<file path="src/rtl/reg_write_arbiter.sv">
`default_nettype none
// ============================================================================
// Module   : reg_write_arbiter
// Brief    : Round-robin write arbiter for a bank of eight enable registers.
//            Four requesters share one write bus. Each write takes a
//            three-cycle slot: IDLE (arbitrate), GRANT (drive en/data/ack),
//            RECOVER (dead cycle).
// Revision : 1.0 - initial release
// ============================================================================
module reg_write_arbiter #(
    parameter int WIDTH = 8
) (
    input  logic               clk,
    input  logic               clear,
    input  logic [3:0]         req,
    input  logic [11:0]        req_addr,
    input  logic [4*WIDTH-1:0] req_data,
    output logic [7:0]         reg_en,
    output logic [WIDTH-1:0]   wr_data,
    output logic [3:0]         ack,
    output logic [1:0]         grant_id,
    output logic               busy
);

    localparam logic [1:0] S_IDLE    = 2'd0;
    localparam logic [1:0] S_GRANT   = 2'd1;
    localparam logic [1:0] S_RECOVER = 2'd2;

    logic [1:0]       r_state;
    logic [1:0]       r_ptr;

    logic             w_found;
    logic [1:0]       w_win;
    logic [2:0]       w_addr;
    logic [WIDTH-1:0] w_data;

    // Rotating priority search: scan from the farthest offset back to the
    // pointer so the closest set bit to r_ptr is the last (winning) assignment.
    always_comb begin
        w_found = 1'b0;
        w_win   = 2'd0;
        for (int i = 3; i >= 0; i--) begin
            if (req[r_ptr + 2'(i)]) begin
                w_found = 1'b1;
                w_win   = r_ptr + 2'(i);
            end
        end
    end

    // Select the winner's address and data fields from the packed buses.
    always_comb begin
        w_addr = 3'd0;
        w_data = '0;
        case (w_win)
            2'd0: begin
                w_addr = req_addr[2:0];
                w_data = req_data[0*WIDTH +: WIDTH];
            end
            2'd1: begin
                w_addr = req_addr[5:3];
                w_data = req_data[1*WIDTH +: WIDTH];
            end
            2'd2: begin
                w_addr = req_addr[8:6];
                w_data = req_data[2*WIDTH +: WIDTH];
            end
            default: begin
                w_addr = req_addr[11:9];
                w_data = req_data[3*WIDTH +: WIDTH];
            end
        endcase
    end

    // Sequencer: capture the winner on IDLE->GRANT directly into the output
    // registers, so outputs never depend combinationally on req.
    always_ff @(posedge clk) begin
        if (clear) begin
            r_state  <= S_IDLE;
            r_ptr    <= 2'd0;
            reg_en   <= 8'd0;
            wr_data  <= '0;
            ack      <= 4'd0;
            grant_id <= 2'd0;
        end else begin
            case (r_state)
                S_IDLE: begin
                    if (w_found) begin
                        r_state  <= S_GRANT;
                        r_ptr    <= w_win + 2'd1;
                        reg_en   <= 8'd1 << w_addr;
                        wr_data  <= w_data;
                        ack      <= 4'd1 << w_win;
                        grant_id <= w_win;
                    end
                end
                S_GRANT: begin
                    r_state <= S_RECOVER;
                    reg_en  <= 8'd0;
                    wr_data <= '0;
                    ack     <= 4'd0;
                end
                S_RECOVER: begin
                    r_state <= S_IDLE;
                end
                default: begin
                    r_state <= S_IDLE;
                    reg_en  <= 8'd0;
                    wr_data <= '0;
                    ack     <= 4'd0;
                end
            endcase
        end
    end

    // Busy covers the GRANT and RECOVER cycles; derived from the state register.
    assign busy = (r_state != S_IDLE);

endmodule
`default_nettype wire

</file>
<file path="config.mk">
export PLATFORM = ihp-sg13g2
export DESIGN_NAME = reg_write_arbiter
export DESIGN_NICKNAME = d
export VERILOG_FILES = /design/src/rtl/reg_write_arbiter.sv
export SDC_FILE = /design/constraint.sdc
export NUM_CORES = 1
export LEC_CHECK = 0
export ABC_AREA = 1
export BUFFER_PORTS_ARGS = -buffer_cell sg13g2_buf_2
export CORE_ASPECT_RATIO = 1.5
export CORE_UTILIZATION = 49
export CTS_BUF_LIST = sg13g2_buf_2
export DETAILED_ROUTE_END_ITERATION = 8
export HOLD_SLACK_MARGIN = 0.12
export PLACE_DENSITY = 0.87
export SLEW_MARGIN = 25
export SYNTH_ARGS = -nofsm -noshare
export SYNTH_HDL_FRONTEND = slang
export SYNTH_SLANG_ARGS = --single-unit
</file>
<file path="constraint.sdc">
create_clock -name clk -period 1.9 [get_ports clk]
set_input_delay 0 -clock clk [delete_from_list [all_inputs] [get_ports clk]]
set_output_delay 0 -clock clk [all_outputs]
set_load 0.01 [all_outputs]
</file>
<file path="ihp-sg13g2_excerpts/config.mk">
# Some lines of ihp-sg13g2/config.mk
# The design's config.mk overrides what is set with ?=.
export DONT_USE_CELLS += \
sg13g2_lgcp_1 \
sg13g2_sighold \
sg13g2_slgcp_1 \
sg13g2_dfrbp_2
export CORE_MARGIN ?= 17.5
export PLACE_DENSITY ?= 0.65
export MIN_ROUTING_LAYER    ?= Metal2
export MAX_ROUTING_LAYER    ?= Metal5
</file>
<file path="ihp-sg13g2_excerpts/tech.lef">
# Some lines of ihp-sg13g2/lef/sg13g2_tech.lef
LAYER Metal1
  TYPE ROUTING ;
  DIRECTION HORIZONTAL ;
  PITCH 0.42 ;
  WIDTH 0.16 ;
END Metal1
LAYER Metal2
  TYPE ROUTING ;
  DIRECTION VERTICAL ;
  PITCH 0.48 ;
  WIDTH 0.20 ;
END Metal2
LAYER Metal3
  TYPE ROUTING ;
  DIRECTION HORIZONTAL ;
  PITCH 0.42 ;
  WIDTH 0.20 ;
END Metal3
LAYER Metal4
  TYPE ROUTING ;
  DIRECTION VERTICAL ;
  PITCH 0.48 ;
  WIDTH 0.20 ;
END Metal4
LAYER Metal5
  TYPE ROUTING ;
  DIRECTION HORIZONTAL ;
  PITCH 0.42 ;
  WIDTH 0.20 ;
END Metal5
# Some lines of ihp-sg13g2/lef/sg13g2_stdcell.lef
SITE CoreSite
  CLASS CORE ;
  SIZE 0.48 BY 3.78 ;
END CoreSite
</file>
<file path="ihp-sg13g2_excerpts/setRC.tcl">
# Some lines of ihp-sg13g2/setRC.tcl
# Resistance in kohm and capacitance in pF, per um of wire. Final timing uses extracted values instead.
set_layer_rc -layer Metal2 -resistance 2.53519E-03 -capacitance 1.69121E-04
set_layer_rc -layer Metal3 -resistance 1.54329E-03 -capacitance 1.82832E-04
set_layer_rc -layer Metal4 -resistance 6.31424E-04 -capacitance 1.66454E-04
set_layer_rc -layer Metal5 -resistance 6.84051E-04 -capacitance 8.57431E-05
set_wire_rc -signal -resistance 2.07259E-03 -capacitance 1.73072E-04
set_wire_rc -clock -resistance 2.48603E-03 -capacitance 1.44812E-04
</file>
<file path="ihp-sg13g2_excerpts/cells.lib">
/* An excerpt, not the whole library; the values are those that the flow read. It holds, for a
   selection of cell families, the type with the most instances after synthesis (run 1). Some cells
   of the worst setup path after layout (run 1) are included. Some of that path's arcs have their
   delay table, with only the index points near the path's slews and loads. Of an arc's conditions,
   only those that set its delay on the path are kept. The other tables are samples, cut to their
   first index points. Everything else is left out. */
/* ihp-sg13g2/lib/sg13g2_stdcell_typ_1p20V_25C.lib */
library (sg13g2_stdcell_typ_1p20V_25C) {
  delay_model : table_lookup;
  capacitive_load_unit (1,pf);
  leakage_power_unit : "1pW";
  time_unit : "1ns";
  voltage_unit : "1V";
  nom_temperature : 25;
  nom_voltage : 1.2;
  operating_conditions (sg13g2_stdcell_typ_1p20V_25C) {
    process : 1;
    temperature : 25;
    voltage : 1.2;
  }
  lu_table_template (TIMING_DELAY_7x7ds1) {
    variable_1 : input_net_transition;
    variable_2 : total_output_net_capacitance;
  }
  power_lut_template (passive_POWER_7x1ds1) {
    variable_1 : input_transition_time;
  }
  cell (sg13g2_buf_1) {
    area : 7.2576;
    pin (X) {
      direction : "output";
      function : "A";
      timing () {
        related_pin : "A";
        timing_sense : positive_unate;
        timing_type : combinational;
        cell_rise (TIMING_DELAY_7x7ds1) {
          index_1 ("0.0186, 0.0966");
          index_2 ("0.001, 0.0234");
          values ( \
            "0.0497009, 0.115315", \
            "0.0829743, 0.149228" \
          );
        }
      }
    }
    pin (A) {
      direction : "input";
      capacitance : 0.00226339;
      rise_capacitance : 0.00229273;
      fall_capacitance : 0.00223405;
    }
  }
  cell (sg13g2_dfrbpq_1) {
    area : 48.9888;
    cell_leakage_power : 510.516;
    pin (Q) {
      direction : "output";
      function : "IQ";
    }
    pin (CLK) {
      direction : "input";
      capacitance : 0.00276968;
      rise_capacitance : 0.00296935;
      fall_capacitance : 0.00253673;
      internal_power () {
        rise_power (passive_POWER_7x1ds1) {
          index_1 ("0.0186, 0.0966, 0.174");
          values ( \
            "0.0110468, 0.0106605, 0.0106869" \
          );
        }
      }
    }
    pin (D) {
      direction : "input";
      capacitance : 0.00141962;
      rise_capacitance : 0.00140953;
      fall_capacitance : 0.00142972;
    }
    pin (RESET_B) {
      direction : "input";
      capacitance : 0.00508666;
      rise_capacitance : 0.00509659;
      fall_capacitance : 0.00507838;
    }
    ff (IQ,IQN) {
      clear : "RESET_B'";
      clocked_on : "CLK";
      next_state : "D";
    }
  }
  cell (sg13g2_inv_1) {
    area : 5.4432;
    cell_leakage_power : 63.0032;
    pin (Y) {
      direction : "output";
      function : "!(A)";
    }
    pin (A) {
      direction : "input";
      capacitance : 0.00286745;
      rise_capacitance : 0.0029192;
      fall_capacitance : 0.00281571;
    }
  }
  cell (sg13g2_nand2_1) {
    area : 7.2576;
    cell_leakage_power : 81.2456;
    pin (Y) {
      direction : "output";
      function : "!(A*B)";
      timing () {
        related_pin : "A";
        timing_sense : negative_unate;
        timing_type : combinational;
        cell_rise (TIMING_DELAY_7x7ds1) {
          index_1 ("0.0186, 0.0966");
          index_2 ("0.001, 0.0234, 0.039");
          values ( \
            "0.022718, 0.0868603, 0.130096", \
            "0.0437056, 0.129513, 0.174291" \
          );
        }
      }
    }
    pin (A) {
      direction : "input";
      capacitance : 0.00288593;
      rise_capacitance : 0.00292764;
      fall_capacitance : 0.00284422;
    }
    pin (B) {
      direction : "input";
      capacitance : 0.00297812;
      rise_capacitance : 0.00309603;
      fall_capacitance : 0.0028602;
    }
  }
  cell (sg13g2_nor2_1) {
    area : 7.2576;
    cell_leakage_power : 82.9235;
    pin (Y) {
      direction : "output";
      function : "!(A+B)";
    }
    pin (A) {
      direction : "input";
      capacitance : 0.00304068;
      rise_capacitance : 0.00301218;
      fall_capacitance : 0.00306918;
    }
    pin (B) {
      direction : "input";
      capacitance : 0.00291906;
      rise_capacitance : 0.00299277;
      fall_capacitance : 0.00284534;
    }
  }
  cell (sg13g2_nor3_1) {
    area : 9.072;
    pin (Y) {
      direction : "output";
      function : "!(A+B+C)";
      timing () {
        related_pin : "B";
        timing_sense : negative_unate;
        timing_type : combinational;
        cell_rise (TIMING_DELAY_7x7ds1) {
          index_1 ("0.0186, 0.0966");
          index_2 ("0.001, 0.0234, 0.039");
          values ( \
            "0.0713288, 0.270165, 0.406929", \
            "0.0964829, 0.298894, 0.436026" \
          );
        }
      }
    }
    pin (A) {
      direction : "input";
      capacitance : 0.00301098;
      rise_capacitance : 0.00297013;
      fall_capacitance : 0.00305182;
    }
    pin (B) {
      direction : "input";
      capacitance : 0.00302226;
      rise_capacitance : 0.00301265;
      fall_capacitance : 0.00303188;
    }
    pin (C) {
      direction : "input";
      capacitance : 0.00289876;
      rise_capacitance : 0.00297618;
      fall_capacitance : 0.00282134;
    }
  }
  cell (sg13g2_o21ai_1) {
    area : 9.072;
    cell_leakage_power : 126.64;
    pin (Y) {
      direction : "output";
      function : "!((A1+A2)*B1)";
    }
    pin (A1) {
      direction : "input";
      capacitance : 0.00337155;
      rise_capacitance : 0.00346418;
      fall_capacitance : 0.00327892;
    }
    pin (A2) {
      direction : "input";
      capacitance : 0.0033406;
      rise_capacitance : 0.00352754;
      fall_capacitance : 0.00315366;
    }
    pin (B1) {
      direction : "input";
      capacitance : 0.00320963;
      rise_capacitance : 0.00329962;
      fall_capacitance : 0.00311964;
    }
  }
  cell (sg13g2_xor2_1) {
    area : 14.5152;
    pin (X) {
      direction : "output";
      function : "(A^B)";
      timing () {
        related_pin : "B";
        timing_sense : positive_unate;
        timing_type : combinational;
        when : "!A";
        cell_rise (TIMING_DELAY_7x7ds1) {
          index_1 ("0.0966, 0.174");
          index_2 ("0.001, 0.0234");
          values ( \
            "0.106176, 0.236836", \
            "0.127468, 0.258204" \
          );
        }
      }
    }
    pin (A) {
      direction : "input";
      capacitance : 0.00574527;
      rise_capacitance : 0.00581365;
      fall_capacitance : 0.00567688;
    }
    pin (B) {
      direction : "input";
      capacitance : 0.00513561;
      rise_capacitance : 0.00521677;
      fall_capacitance : 0.00505445;
    }
  }
}
</file>
* The excerpt's cells in the synthesized netlist (run 1)
** Instances and area
- nand2_1 :: number 96, area 696.7 um^2
- dfrbpq_1 :: number 26, area 1273.7 um^2
- inv_1 :: number 24, area 130.6 um^2
- o21ai_1 :: number 16, area 145.2 um^2
- nor2_1 :: number 16, area 116.1 um^2
- nor3_1 :: number 5, area 45.4 um^2
- xor2_1 :: number 1, area 14.5 um^2
- buf_1 :: number 1, area 7.3 um^2
- other types (14) :: number 49, area 555.2 um^2
- total :: number 234, area 2984.7 um^2

* Slew, load and delay along the final worst setup path (run 1)
Extracted parasitics: loads include the wires, and delays are computed at the effective capacitance, not at the whole load.
** Launch
- Kind :: reg2reg
- Launch clock arrival :: 0.2152 ns
** Arcs
- dfrbpq_2 :: arc CLK -> Q, edge in and out rise -> rise, wire delay to the input 0.0000 ns, slew at the input 0.0892 ns, fanout 7, output load 0.0352 pF, arc delay 0.2549 ns
- buf_1 :: arc A -> X, edge in and out rise -> rise, wire delay to the input 0.0003 ns, slew at the input 0.0818 ns, fanout 5, output load 0.0234 pF, arc delay 0.1426 ns
- xor2_1 :: arc B -> X, edge in and out rise -> rise, wire delay to the input 0.0001 ns, slew at the input 0.1016 ns, fanout 2, output load 0.0122 pF, arc delay 0.1730 ns
- nand2_2 :: arc A -> Y, edge in and out rise -> fall, wire delay to the input 0.0001 ns, slew at the input 0.1317 ns, fanout 3, output load 0.0166 pF, arc delay 0.0991 ns
- nand2_2 :: arc A -> Y, edge in and out fall -> rise, wire delay to the input 0.0001 ns, slew at the input 0.0764 ns, fanout 1, output load 0.0064 pF, arc delay 0.0442 ns
- nand2_2 :: arc B -> Y, edge in and out rise -> fall, wire delay to the input 0.0000 ns, slew at the input 0.0391 ns, fanout 2, output load 0.0071 pF, arc delay 0.0536 ns
- nand3_1 :: arc A -> Y, edge in and out fall -> rise, wire delay to the input 0.0000 ns, slew at the input 0.0424 ns, fanout 1, output load 0.0071 pF, arc delay 0.0517 ns
- nand2_2 :: arc B -> Y, edge in and out rise -> fall, wire delay to the input 0.0001 ns, slew at the input 0.0545 ns, fanout 8, output load 0.0406 pF, arc delay 0.1355 ns
- buf_1 :: arc A -> X, edge in and out fall -> fall, wire delay to the input 0.0004 ns, slew at the input 0.1318 ns, fanout 3, output load 0.0120 pF, arc delay 0.1226 ns
- nand3_1 :: arc A -> Y, edge in and out fall -> rise, wire delay to the input 0.0001 ns, slew at the input 0.0481 ns, fanout 1, output load 0.0053 pF, arc delay 0.0483 ns
- nand2_1 :: arc B -> Y, edge in and out rise -> fall, wire delay to the input 0.0000 ns, slew at the input 0.0540 ns, fanout 2, output load 0.0127 pF, arc delay 0.0977 ns
- nor3_1 :: arc B -> Y, edge in and out fall -> rise, wire delay to the input 0.0002 ns, slew at the input 0.0840 ns, fanout 2, output load 0.0112 pF, arc delay 0.1846 ns
- nand3_1 :: arc B -> Y, edge in and out rise -> fall, wire delay to the input 0.0002 ns, slew at the input 0.1755 ns, fanout 1, output load 0.0071 pF, arc delay 0.1396 ns
- nand2_1 :: arc A -> Y, edge in and out fall -> rise, wire delay to the input 0.0001 ns, slew at the input 0.0960 ns, fanout 1, output load 0.0028 pF, arc delay 0.0502 ns
** End of the path
- Data arrival time :: 1.8147 ns
- Data required time :: 1.9917 ns
- Slack :: 0.1770 ns

==> results of run 1 <==
[stage by stage]
stage,total power [mW],hold slack (ns),instance area (um^2)
floorplan,2.08,0.0527,3170
global placement,2.33,0.181,3790
detailed placement,2.36,0.189,3790
CTS,2.58,0.131,4450
global route,2.88,0.127,4470
finish,2.68,0.140,4470
[sequential cells by signal, indices dropped and copies added, names as in the netlist]
name      cells
r_state       2
reg_en        8
r_ptr         2
ack           4
grant_id      2
wr_data       8
[path summary, 6_finish.rpt]
| check | endpoint |
|---|---|
| worst max-delay path | reg_en[0]$_SDFFE_PP0P_ |
| worst min-delay path | reg_en[2]$_SDFFE_PP0P_ |
| worst max register to register | reg_en[0]$_SDFFE_PP0P_ |
| worst min register to register | r_state[1]$_SDFFE_PP0P_ |
[critical path, delay by kind of cell (launching register included)]
kind          cells  cell delay, ns
flops             1            0.25
xor+xnor          1            0.17
simple gates     10            0.90
buf+inv           2            0.26
[power by group]
part           total [mW]  switching [mW]  internal [mW]
clock network       0.175           0.119         0.0564
logic                1.44           0.913          0.531
registers            1.06          0.0740          0.985
[cell usage in the layout, fill, tap and decap left out, types with 7 or more instances in the layout]
cell,n
sg13g2_nand3_1,7
sg13g2_nor2_1,15
sg13g2_buf_2,78
sg13g2_tiehi,26
sg13g2_o21ai_1,16
sg13g2_dfrbpq_1,25
sg13g2_nand2_1,96
sg13g2_nand4_1,8
sg13g2_dlygate4sd3_1,37
sg13g2_inv_1,25
sg13g2_nor2_2,10
[Yosys cell counts]
master            n  area (um^2)
sg13g2_nor2b_2    1         12.7
sg13g2_inv_2      3         21.8
sg13g2_xor2_1     1         14.5
sg13g2_nand4_1    8         87.1
sg13g2_or2_1      1         9.07
sg13g2_buf_1      1         7.26
sg13g2_nor4_1     1         10.9
sg13g2_nand2_1   96          697
sg13g2_buf_8      3         70.8
sg13g2_tiehi      1         7.26
sg13g2_nor3_1     5         45.4
sg13g2_a21o_1     2         25.4
sg13g2_xnor2_1    1         14.5
sg13g2_dfrbpq_1  26         1270
sg13g2_nand3_1    7         63.5
sg13g2_inv_1     24          131
sg13g2_o21ai_1   16          145
sg13g2_nor2_2     9         98.0
sg13g2_nor3_2     2         32.7
sg13g2_a21oi_1    4         36.3
sg13g2_nor2_1    16          116
sg13g2_nand2_2    6         65.3
[kinds of logic (layout without fill, tap and decap cells)]
| family | after synthesis | after routing |
|---|---|---|
| AOI/OAI and AO/OA | 22 | 22 |
| xor gates and xnor gates | 2 | 2 |
| DFF | 26 | 26 |
| buffers and inverters | 31 | 150 |
| and+or+nand+nor | 152 | 152 |
| other | 1 | 26 |
[metal layers]
layer	routed length (um)	share of wire, %
Metal2	4630	53
Metal3	3270	38
Metal4	787	9.1
Metal5	0	0
[layout make-up]
| cell class | instances | area (um^2) |
|---|---|---|
| Multi-Input combinational cell | 176 | 1490 |
| Timing Repair Buffer | 116 | 1310 |
| Sequential cell | 26 | 1280 |
| Fill cell | 253 | 1270 |
| Tie cell | 26 | 189 |
| Inverter | 27 | 154 |
| Clock buffer | 5 | 45.4 |
| Clock inverter | 2 | 10.9 |
[repair_timing]
action | in CTS | in global routing
setup endpoints to repair | 0 | 14
resized for setup | 0 | 6
endpoints found under the hold margin | 20 | 0
hold buffers | 37 | 0
==> metrics.md, run 1 <==
| Metric | Value |
|---|---|
| Result of the run | `completed` |
| Number of violations of the max-capacitance limit | `0` |
| Setup crit start | `r_ptr[0]$_SDFFE_PP0P_` |
| Kind of critical path | `flop to flop` |
| Final Non-Filler Cells | `between 300 and 400` |
| Global placement routability congestion | `approximately 0.58` |
| Number of buffers inserted by post-CTS setup repair | `0` |
| Required time reported for the critical path endpoint | `between 1.5 and 2 ns` |
| Die Span X | `98.7 um` |
| Hold depth | `6` |
| Global-route congestion overflow total | `0` |
| Sink count of the clock tree | `26` |
| Tapcells | `0` |
| DIE HEIGHT | `around 130 um` |
| Number of max-fanout violations in the final report | `0` |
| Number of unique standard cell types used by synthesis | `22` |
| FF-to-FF Start | `r_ptr[0]$_SDFFE_PP0P_` |
| Number of antenna violations at the first check in global routing | `0` |
| #FFs+latches synth | `26` |
| IR drop worst, VDD | `around 5.2 mV` |
| Cell with the largest stage delay on the worst path | `sg13g2_dfrbpq_2` |
| Sequential element share of the synthesized area | `a little over two fifths` |
| Fraction of the mapped netlist area in compound gates | `6.93%` |
| Clock tree from TritonCTS | `built` |
| Static Leak | `115 nW` |
| Number of nets with antenna violations after detailed routing | `0` |
| Placed Cells | `around 330` |
| H-tree depth reported by CTS | `2` |
| Total routing usage reported by global routing | `under 10%` |
| Cell chosen for the clock root | `sg13g2_buf_2` |
| Worst Clk Skew | `0.0132 ns` |
| Post-route setup slack | `~0.18 ns` |
| Pre-CTS WS | `around 0.17 ns` |
| Worst-margin pin slew | `0.189 ns` |
| Insertion delay to the later sink of the worst-skew pair | `about 0.22 ns` |
| Post-detailed-placement half-perimeter wirelength | `slightly below 6000 um` |
| Area fraction in and, or, nand and nor cells after synthesis | `roughly 41%` |
| Via density per instance | `approximately 5.3` |
| Power density over cell area | `~600 mW/mm^2` |
| Detailed-router iteration count before antenna repair | `4` |
| Total DRC errors in the routed layout | `0` |
| Layout cell share with drive strength beyond 1 | `27.5%` |
| First-pass GRT wire length | `13300 um` |
| CTS max path bufs | `2` |
| Max Slew Vio Count | `0` |
| Number of synthesis warnings | `1` |
| Setup TNS | `0 ns` |
| Post-Synthesis Cell Area | `around 0.0030 mm^2` |
| Ordered cell list for the critical path | `buf_1 -> xor2_1 -> nand2_2 -> nand2_2 -> nand2_2 -> nand3_1 -> nand2_2 -> buf_1 -> nand3_1 -> nand2_1 -> nor3_1 -> nand3_1 -> nand2_1` |
| Final min period | `1.72 ns` |
| Worst path max stage delay | `around 0.25 ns` |
| Endpoints failing hold | `0` |
| Metal4 track demand over resource in global routing | `under 10%` |
| Iter 0 DRT Violations | `around 110` |
| Metal2 demand-to-capacity share in global routing | `a little over a quarter` |
| Global-route Metal3 utilization | `between 10% and 20%` |
| Endpoints failing setup | `0` |
| IO Port Bufs | `between 70 and 80` |
| Clock transition at the registers of the reported paths | `about 0.090 ns` |
| Starting Density | `about half` |
| Hold/Removal Path Class | `input pin to flop` |
| Die footprint | `between 0.01 and 0.015 mm^2` |
| Register-to-register setup slack | `0.18 ns` |
| Arr. time, crit path | `1.81 ns` |
| RSZ-0062 raised after global routing | `no` |
| Largest net degree at the start of global routing | `9` |
| Share of the synthesized netlist area taken by xor and xnor gates | `0.973%` |
| Count of standard-cell rows | `24` |
| Post-Syn Area per Cell | `~13 um^2` |
| Floorplan core area | `0.00575 mm^2` |
| CTS buffer count | `5` |
| Post-DR wirelength/cell | `between 20 and 25 um` |
| Worst relative slew slack | `between 90 and 100%` |
| Nets | `about 430` |
| R2R cell count | `13` |
| Biggest fanout along the worst timing path | `8` |
| IO Count | `73` |
| Area growth syn-to-layout | `49.9%` |
| Antenna Diode Count | `0` |
| Period Utilization, post-route | `between 90% and 100%` |
| Main combinational cell family by area after synthesis | `simple AND/OR/NAND/NOR gates` |
| Most Crowded Layer GR | `Metal2` |
| Number of instances in the synthesized netlist | `234` |
| Via Count | `a little over 2000` |
| Max frequency | `approximately 580 MHz` |
| Kind of end point of the critical path | `flop` |
| Most prevalent standard cell on the critical path | `sg13g2_nand2_2` |
| Detailed Route WL | `just under 9000 um` |
| Multiplexer share of the synthesized area | `0%` |
| Final Util | `77.8%` |
| Min-Delay Startpoint | `req_addr[0]` |
| Number of global-route vias before repair | `between 1500 and 2000` |
| Critical path startpoint category | `flop` |
Power figures use the tool's default switching activity.
==> run 2, diff against run 1 <==
Settings changed: CORE_UTILIZATION 49 to 45, PLACE_DENSITY 0.87 to 0.81, RECOVER_POWER set to 100.
==> run 2 against run 1 <==
Count of clock-buffer cells in the layout did not move. First-iteration DRC count rose by 33%. Combinational power fell by 8%. Sequential power barely moved. Die area rose by 6.1%. Hold slack got worse by 0.016 ns. Cell area fell by 2.1%. Clock skew fell by 0.0034 ns. Largest power group unchanged. Clock power fell by 5%. Flip-flop and latch count did not move. Final cell count fell by 0.26%.
==> metrics.md, run 2 (synthesis gave the netlist of run 1 again) <==
| Metric | Value |
|---|---|
| RSZ-0062 raised after global routing | `no` |
| Largest net degree at the start of global routing | `9` |
| Endpoints failing setup | `0` |
| Number of global-route vias before repair | `~2000` |
| Number of buffers inserted by post-CTS setup repair | `0` |
| Detailed Route WL | `slightly above 8000 um` |
| Hold/Removal Path Class | `input pin to flop` |
| CTS buffer count | `5` |
| Hold WS | `0.124 ns` |
| Design Area, Final | `0.00438 mm^2` |
| Insertion delay to the later sink of the worst-skew pair | `0.20 ns` |
| Area growth syn-to-layout | `46.7%` |
| Commonest cells after routing, fill and taps aside | `sg13g2_nand2_1, sg13g2_buf_2, sg13g2_dlygate4sd3_1, sg13g2_buf_1` |
| IO Port Bufs | `roughly 70` |
| Worst Clk Skew | `roughly 0.0098 ns` |
| Global placement routability congestion | `0.578` |
| Clock transition at the registers of the reported paths | `~0.07 ns` |
| Max frequency | `roughly 580 MHz` |
| Die Span X | `around 100 um` |
| Nets | `427` |
| Final min period | `roughly 1.7 ns` |
| Post-DR wirelength/cell | `between 20 and 25 um` |
| Detailed-router iteration count before antenna repair | `5` |
| Biggest fanout along the worst timing path | `7` |
| Floorplan core area | `between 0.006 and 0.007 mm^2` |
| Sink count of the clock tree | `26` |
| Via density per instance | `approximately 5.3` |
| Critical path startpoint category | `flop` |
| Kind of end point of the critical path | `flop` |
| Antenna Diode Count | `0` |
| Result of the run | `completed` |
| Cell chosen for the clock root | `sg13g2_buf_2` |
| CTS max path bufs | `2` |
| Clock tree from TritonCTS | `built` |
| Total DRC errors in the routed layout | `0` |
| Total routing usage reported by global routing | `between 8 and 9%` |
| Number of antenna violations at the first check in global routing | `0` |
| Via Count | `between 2000 and 2500` |
| Required time reported for the critical path endpoint | `a little under 2 ns` |
| Worst-margin pin slew | `0.289 ns` |
| Count of filler cells inserted in the layout | `around 350` |
| Tapcells | `0` |
| First-pass GRT wire length | `approximately 13000 um` |
| IR drop worst, VDD | `about 8.2 mV` |
| Layout cell share with drive strength beyond 1 | `a little under a fifth` |
| IO Count | `73` |
| DIE HEIGHT | `around 130 um` |
| Metal4 track demand over resource in global routing | `1.81%` |
| Sequential Area | `approximately 0.0013 mm^2` |
| Power density over cell area | `slightly below 600 mW/mm^2` |
| Post-detailed-placement half-perimeter wirelength | `between 5000 and 6000 um` |
| Global-route congestion overflow total | `0` |
| Count of standard-cell rows | `26` |
| Die footprint | `roughly 0.014 mm^2` |
| H-tree depth reported by CTS | `2` |
| Most Crowded Layer GR | `Metal2` |
| Most common library cell in the layout ignoring fill and taps | `sg13g2_nand2_1` |
| Static Leak | `between 150 and 200 nW` |
| Iter 0 DRT Violations | `between 100 and 150` |
| Kind of critical path | `flop to flop` |
| Largest registers | `reg_en: 8 flops, wr_data: 8 flops, ack: 4 flops` |
| Metal2 demand-to-capacity share in global routing | `about a quarter` |
| Endpoints failing hold | `0` |
| Number of nets with antenna violations after detailed routing | `0` |
| Max Slew Vio Count | `0` |
| Period Utilization, post-route | `approximately nine tenths` |
| Global-route Metal3 utilization | `11.2%` |
| Number of violations of the max-capacitance limit | `0` |
| Worst relative slew slack | `approximately 90%` |
| Arr. time, crit path | `around 1.8 ns` |
| Area of placed instances | `0.00379 mm^2` |
| Setup TNS | `0 ns` |
| Number of max-fanout violations in the final report | `0` |
| Combined area of the multi-input logic cells | `around 0.0015 mm^2` |
| Starting Density | `between 40 and 50%` |
==> run 2: path summary, 6_finish.rpt <==
path                                         startpoint                       to  slack (ns)  depth (start not counted)
worst max-delay path              r_ptr[0]$_SDFFE_PP0P_   reg_en[1]$_SDFFE_PP0P_        0.18                         14
worst min-delay path                        req_addr[6]   reg_en[6]$_SDFFE_PP0P_        0.12                          6
worst max register to register    r_ptr[0]$_SDFFE_PP0P_   reg_en[1]$_SDFFE_PP0P_        0.18                         14
worst min register to register  r_state[1]$_SDFFE_PP0P_  r_state[1]$_SDFFE_PP0P_        0.29                          1
==> run 2: cell type report <==
type / count / share of cell area (%)
Multi-Input combinational cell: 176 / 33.2
Sequential cell: 26 / 29.1
Timing Repair Buffer: 115 / 28.6
Tie cell: 26 / 4.31
Inverter: 27 / 3.48
Clock buffer: 5 / 1.04
Clock inverter: 2 / 0.249
==> run 2: through the flow <==
step	power (mW)	utilization (%)	worst slack, ns	instances
after detailed placement	2.36	58.7	0.194	334
final	2.54	67.7	0.179	377
after CTS	2.57	68.6	0.153	377
after global placement	2.33	58.7	0.231	334
after floorplan	2.08	-	0.523	259
after global routing	2.76	67.7	0.0160	377
==> run 2: critical path, stage by stage (launching register included) <==
cell,delay [ns]
sg13g2_dfrbpq_2,0.25
sg13g2_buf_1,0.15
sg13g2_xor2_1,0.16
sg13g2_nand2_2,0.08
sg13g2_nand2_1,0.05
sg13g2_nand2_2,0.06
sg13g2_nand3_1,0.05
sg13g2_nand2_2,0.11
sg13g2_buf_1,0.14
sg13g2_nand3_1,0.06
sg13g2_nand2_1,0.07
sg13g2_nor2_1,0.14
sg13g2_nor2b_1,0.16
sg13g2_nand2_1,0.07
sg13g2_nand2_1,0.03
==> run 2: routing by layer <==
metal / routed length (um) / part of all wire [%] / up-vias
Metal2: 4150 / 51 / 869
Metal5: 30 / 0.37 / -
Metal3: 3160 / 39 / 122
Metal4: 860 / 10 / 6
Metal1: - / - / 1014
==> run 2: where the power goes <==
part | switching, mW | total (mW) | internal (mW)
sequential | 0.0685 | 1.05 | 0.986
combinational | 0.855 | 1.32 | 0.466
clock | 0.109 | 0.166 | 0.0562
==> run 2: repair_timing <==
item | 4_1_cts | 5_1_grt
endpoints found under the hold margin | 17 | 0
setup endpoints to repair | 0 | 4
hold buffers | 36 | 0
gates resized for setup | 0 | 1
==> run 3, diff against run 2 <==
Settings changed: ABC_AREA 1 to unset, CORE_ASPECT_RATIO 1.5 to unset, PLACE_DENSITY 0.81 to 0.84.
==> run 3 against run 2 <==
Power decreased by 47%. Clock power increased by 4%. Critical path type unchanged. Sequential power decreased by 21%. Routed wire length decreased by 24%. Maximum frequency decreased by 3.5%. Hold slack improved by 0.0082 ns. First-iteration DRC count decreased by 50%. Core utilization decreased by 1.4 points. Combinational power decreased by 73%. Cell area decreased by 19%. Highest routed layer is now Metal4.
==> metrics.md, run 3 <==
| Metric | Value |
|---|---|
| Result of the run | `completed` |
| Count of standard-cell rows | `19` |
| Biggest area contributors in the synthesized netlist | `sg13g2_dfrbpq_1, sg13g2_mux4_1, sg13g2_nand2_1, sg13g2_o21ai_1, sg13g2_a22oi_1` |
| CTS-repair resized insts | `0` |
| Detailed Route WL | `~6200 um` |
| Critical path startpoint category | `flop` |
| Cell type group with the largest total delay on the critical path | `buffers and inverters` |
| Clock transition at the registers of the reported paths | `0.08 ns` |
| Top cell type's share of synthesized area | `50.5%` |
| Worst relative slew slack | `79.7%` |
| Post-DR wirelength/cell | `25.2 um` |
| Via density per instance | `just over 5` |
| Floorplan core area | `between 0.005 and 0.006 mm^2` |
| Design Area, Final | `0.00355 mm^2` |
| Nets | `296` |
| CTS max path bufs | `2` |
| Global-route Metal3 utilization | `approximately 11%` |
| Power density over cell area | `between 300 and 400 mW/mm^2` |
| Clock tree from TritonCTS | `built` |
| Required time reported for the critical path endpoint | `about 2 ns` |
| Sink count of the clock tree | `26` |
| Post-Synthesis Cell Area | `between 0.002 and 0.003 mm^2` |
| Max Slew Vio Count | `0` |
| RSZ-0062 raised after global routing | `no` |
| Area fraction in and, or, nand and nor cells after synthesis | `13.9%` |
| Largest area contributor in the synthesized netlist | `sg13g2_dfrbpq_1` |
| Kind of end point of the critical path | `flop` |
| Max frequency | `561 MHz` |
| Most Crowded Layer GR | `Metal2` |
| Largest registers | `reg_en: 8 flops, wr_data: 8 flops, ack: 4 flops` |
| Sequential element share of the synthesized area | `about half` |
| Global-route congestion overflow total | `0` |
| Antenna Diode Count | `0` |
| Main combinational cell family by area after synthesis | `multiplexers` |
| Worst Clk Skew | `approximately 0.0071 ns` |
| Worst path max stage delay | `just under 0.4 ns` |
| Total DRC errors in the routed layout | `0` |
| Detailed-router iteration count before antenna repair | `4` |
| Die Span X | `~110 um` |
| Layout cell share with drive strength beyond 1 | `between 20% and 30%` |
| Insertion delay to the later sink of the worst-skew pair | `about 0.21 ns` |
| Via Count | `approximately 1300` |
| Static Leak | `around 130 nW` |
| Most common library cell in the layout ignoring fill and taps | `sg13g2_buf_2` |
| Number of antenna violations at the first check in global routing | `0` |
| Endpoints failing setup | `0` |
| DIE HEIGHT | `around 110 um` |
| Metal4 track demand over resource in global routing | `0%` |
| Kind of critical path | `flop to flop` |
| Tapcells | `0` |
| Iter 0 DRT Violations | `a little over 70` |
| Setup TNS | `0 ns` |
| Number of unique standard cell types used by synthesis | `26` |
| Number of instances in the synthesized netlist | `between 100 and 150` |
| Largest net degree at the start of global routing | `9` |
| Biggest fanout along the worst timing path | `7` |
| Area of placed instances | `between 0.003 and 0.004 mm^2` |
| Placed Cells | `roughly 230` |
| Fraction of the mapped netlist area in compound gates | `12.2%` |
| IO Port Bufs | `72` |
| H-tree depth reported by CTS | `2` |
| Number of violations of the max-capacitance limit | `0` |
| Global placement routability congestion | `0.587` |
| Worst-margin pin slew | `0.509 ns` |
| IR drop worst, VDD | `roughly 4.4 mV` |
| Period Utilization, post-route | `93.8%` |
| Area growth syn-to-layout | `40.7%` |
| Cell chosen for the clock root | `sg13g2_buf_2` |
| Most used flip-flop cell after synthesis | `sg13g2_dfrbpq_1` |
| Number of buffers inserted by post-CTS setup repair | `0` |
| Ordered cell list for the critical path | `nor2b_1 -> nor4_1 -> a21o_1 -> buf_2 -> mux4_1 -> dlygate4sd3_1 -> a22oi_1 -> inv_1` |
| Top cells by count, synth | `sg13g2_dfrbpq_1, sg13g2_nand2_1, sg13g2_inv_1` |
| #FFs+latches synth | `26` |
| Buf/Inv on CP | `3` |
| Total routing usage reported by global routing | `under 10%` |
| Most repeated cell in the gate-level netlist after synthesis | `sg13g2_dfrbpq_1` |
| Cell with the largest stage delay on the worst path | `sg13g2_dlygate4sd3_1` |
| Endpoints failing hold | `0` |
| IO Count | `73` |
| Final Non-Filler Cells | `around 250` |
| Commonest cells after routing, fill and taps aside | `sg13g2_buf_2, sg13g2_buf_1, sg13g2_dfrbpq_1, sg13g2_tiehi, sg13g2_nand2_1` |
| Number of synthesis warnings | `1` |
| Share of the synthesized netlist area taken by xor and xnor gates | `less than 1%` |
| First-pass GRT wire length | `just over 9000 um` |
| CTS buffer count | `5` |
| Post-Syn Area per Cell | `19.5 um^2` |
| Starting Density | `between 40% and 50%` |
| Post-detailed-placement half-perimeter wirelength | `roughly 5000 um` |
| Metal2 demand-to-capacity share in global routing | `18.2%` |
| Multiplexer share of the synthesized area | `~17%` |
| Number of global-route vias before repair | `about 1300` |
| Number of nets with antenna violations after detailed routing | `0` |
| Arr. time, crit path | `between 1.5 and 2 ns` |
| Number of max-fanout violations in the final report | `0` |
| Hold/Removal Path Class | `input pin to flop` |
| Die footprint | `roughly 0.012 mm^2` |
| Final min period | `about 1.8 ns` |
-- run 3: worst paths after layout --
path / slack, ns / start / cells past startpoint / endpoint
worst min-delay path: 0.13 / req_data[27] / 4 / wr_data[3]$_SDFFE_PP0P_
worst min register to register: 0.29 / reg_en[5]$_SDFFE_PP0P_ / 2 / reg_en[5]$_SDFFE_PP0P_
worst max-delay path: 0.12 / r_ptr[0]$_SDFFE_PP0P_ / 8 / wr_data[4]$_SDFFE_PP0P_
worst max register to register: 0.12 / r_ptr[0]$_SDFFE_PP0P_ / 8 / wr_data[4]$_SDFFE_PP0P_
-- run 3: layout make-up --
class                           count  area, um^2
Clock buffer                        5        45.4
Clock inverter                      2        10.9
Fill cell                         292        1800
Inverter                           13        70.8
Multi-Input combinational cell     84        1100
Sequential cell                    26        1270
Tie cell                           26         189
Timing Repair Buffer               90         853
-- run 3: cells by family after synthesis --
family,after synthesis
buffers and inverters,18
XOR/XNOR,1
other,1
AO/OA/AOI/OAI,30
flip-flops,26
AND/OR/NAND/NOR,41
multiplexers,12
-- run 3: layer usage --
metal / wire, um / part of all wire (%) / vias to the layer above
Metal1: - / - / 699
Metal2: 3360 / 54 / 561
Metal3: 2710 / 44 / 16
Metal4: 137 / 2.2 / 0
Metal5: 0 / 0 / -
-- run 3: repair_timing --
item | 4_1_cts | 5_1_grt
hold endpoints to repair | 10 | 5
endpoints found under the setup margin | 0 | 0
hold buffers | 3 | 9
-- run 3: stage by stage --
step / util, % / hold slack (ns) / setup WS [ns] / power (mW)
3_3_place_gp: 62.5 / 0.130 / 0.532 / 1.17
3_5_place_dp: 62.5 / 0.137 / 0.485 / 1.18
6_report: 66.3 / 0.132 / 0.117 / 1.35
5_1_grt: 66.3 / 0.120 / 0.0132 / 1.41
2_1_floorplan: - / 0.0527 / 0.735 / 1.08
4_1_cts: 64.5 / 0.122 / 0.161 / 1.35
-- run 3: power breakdown --
| part | internal (mW) | total, mW | switching [mW] |
|---|---|---|---|
| sequential | 0.808 | 0.829 | 0.0208 |
| clock | 0.0562 | 0.172 | 0.116 |
| combinational | 0.199 | 0.354 | 0.155 |
-- run 3: worst min-delay path: cells and delay by family --
family          cells  cell delay (ns)
compound gates      1             0.06
buf+inv             2             0.09
mux                 1             0.15
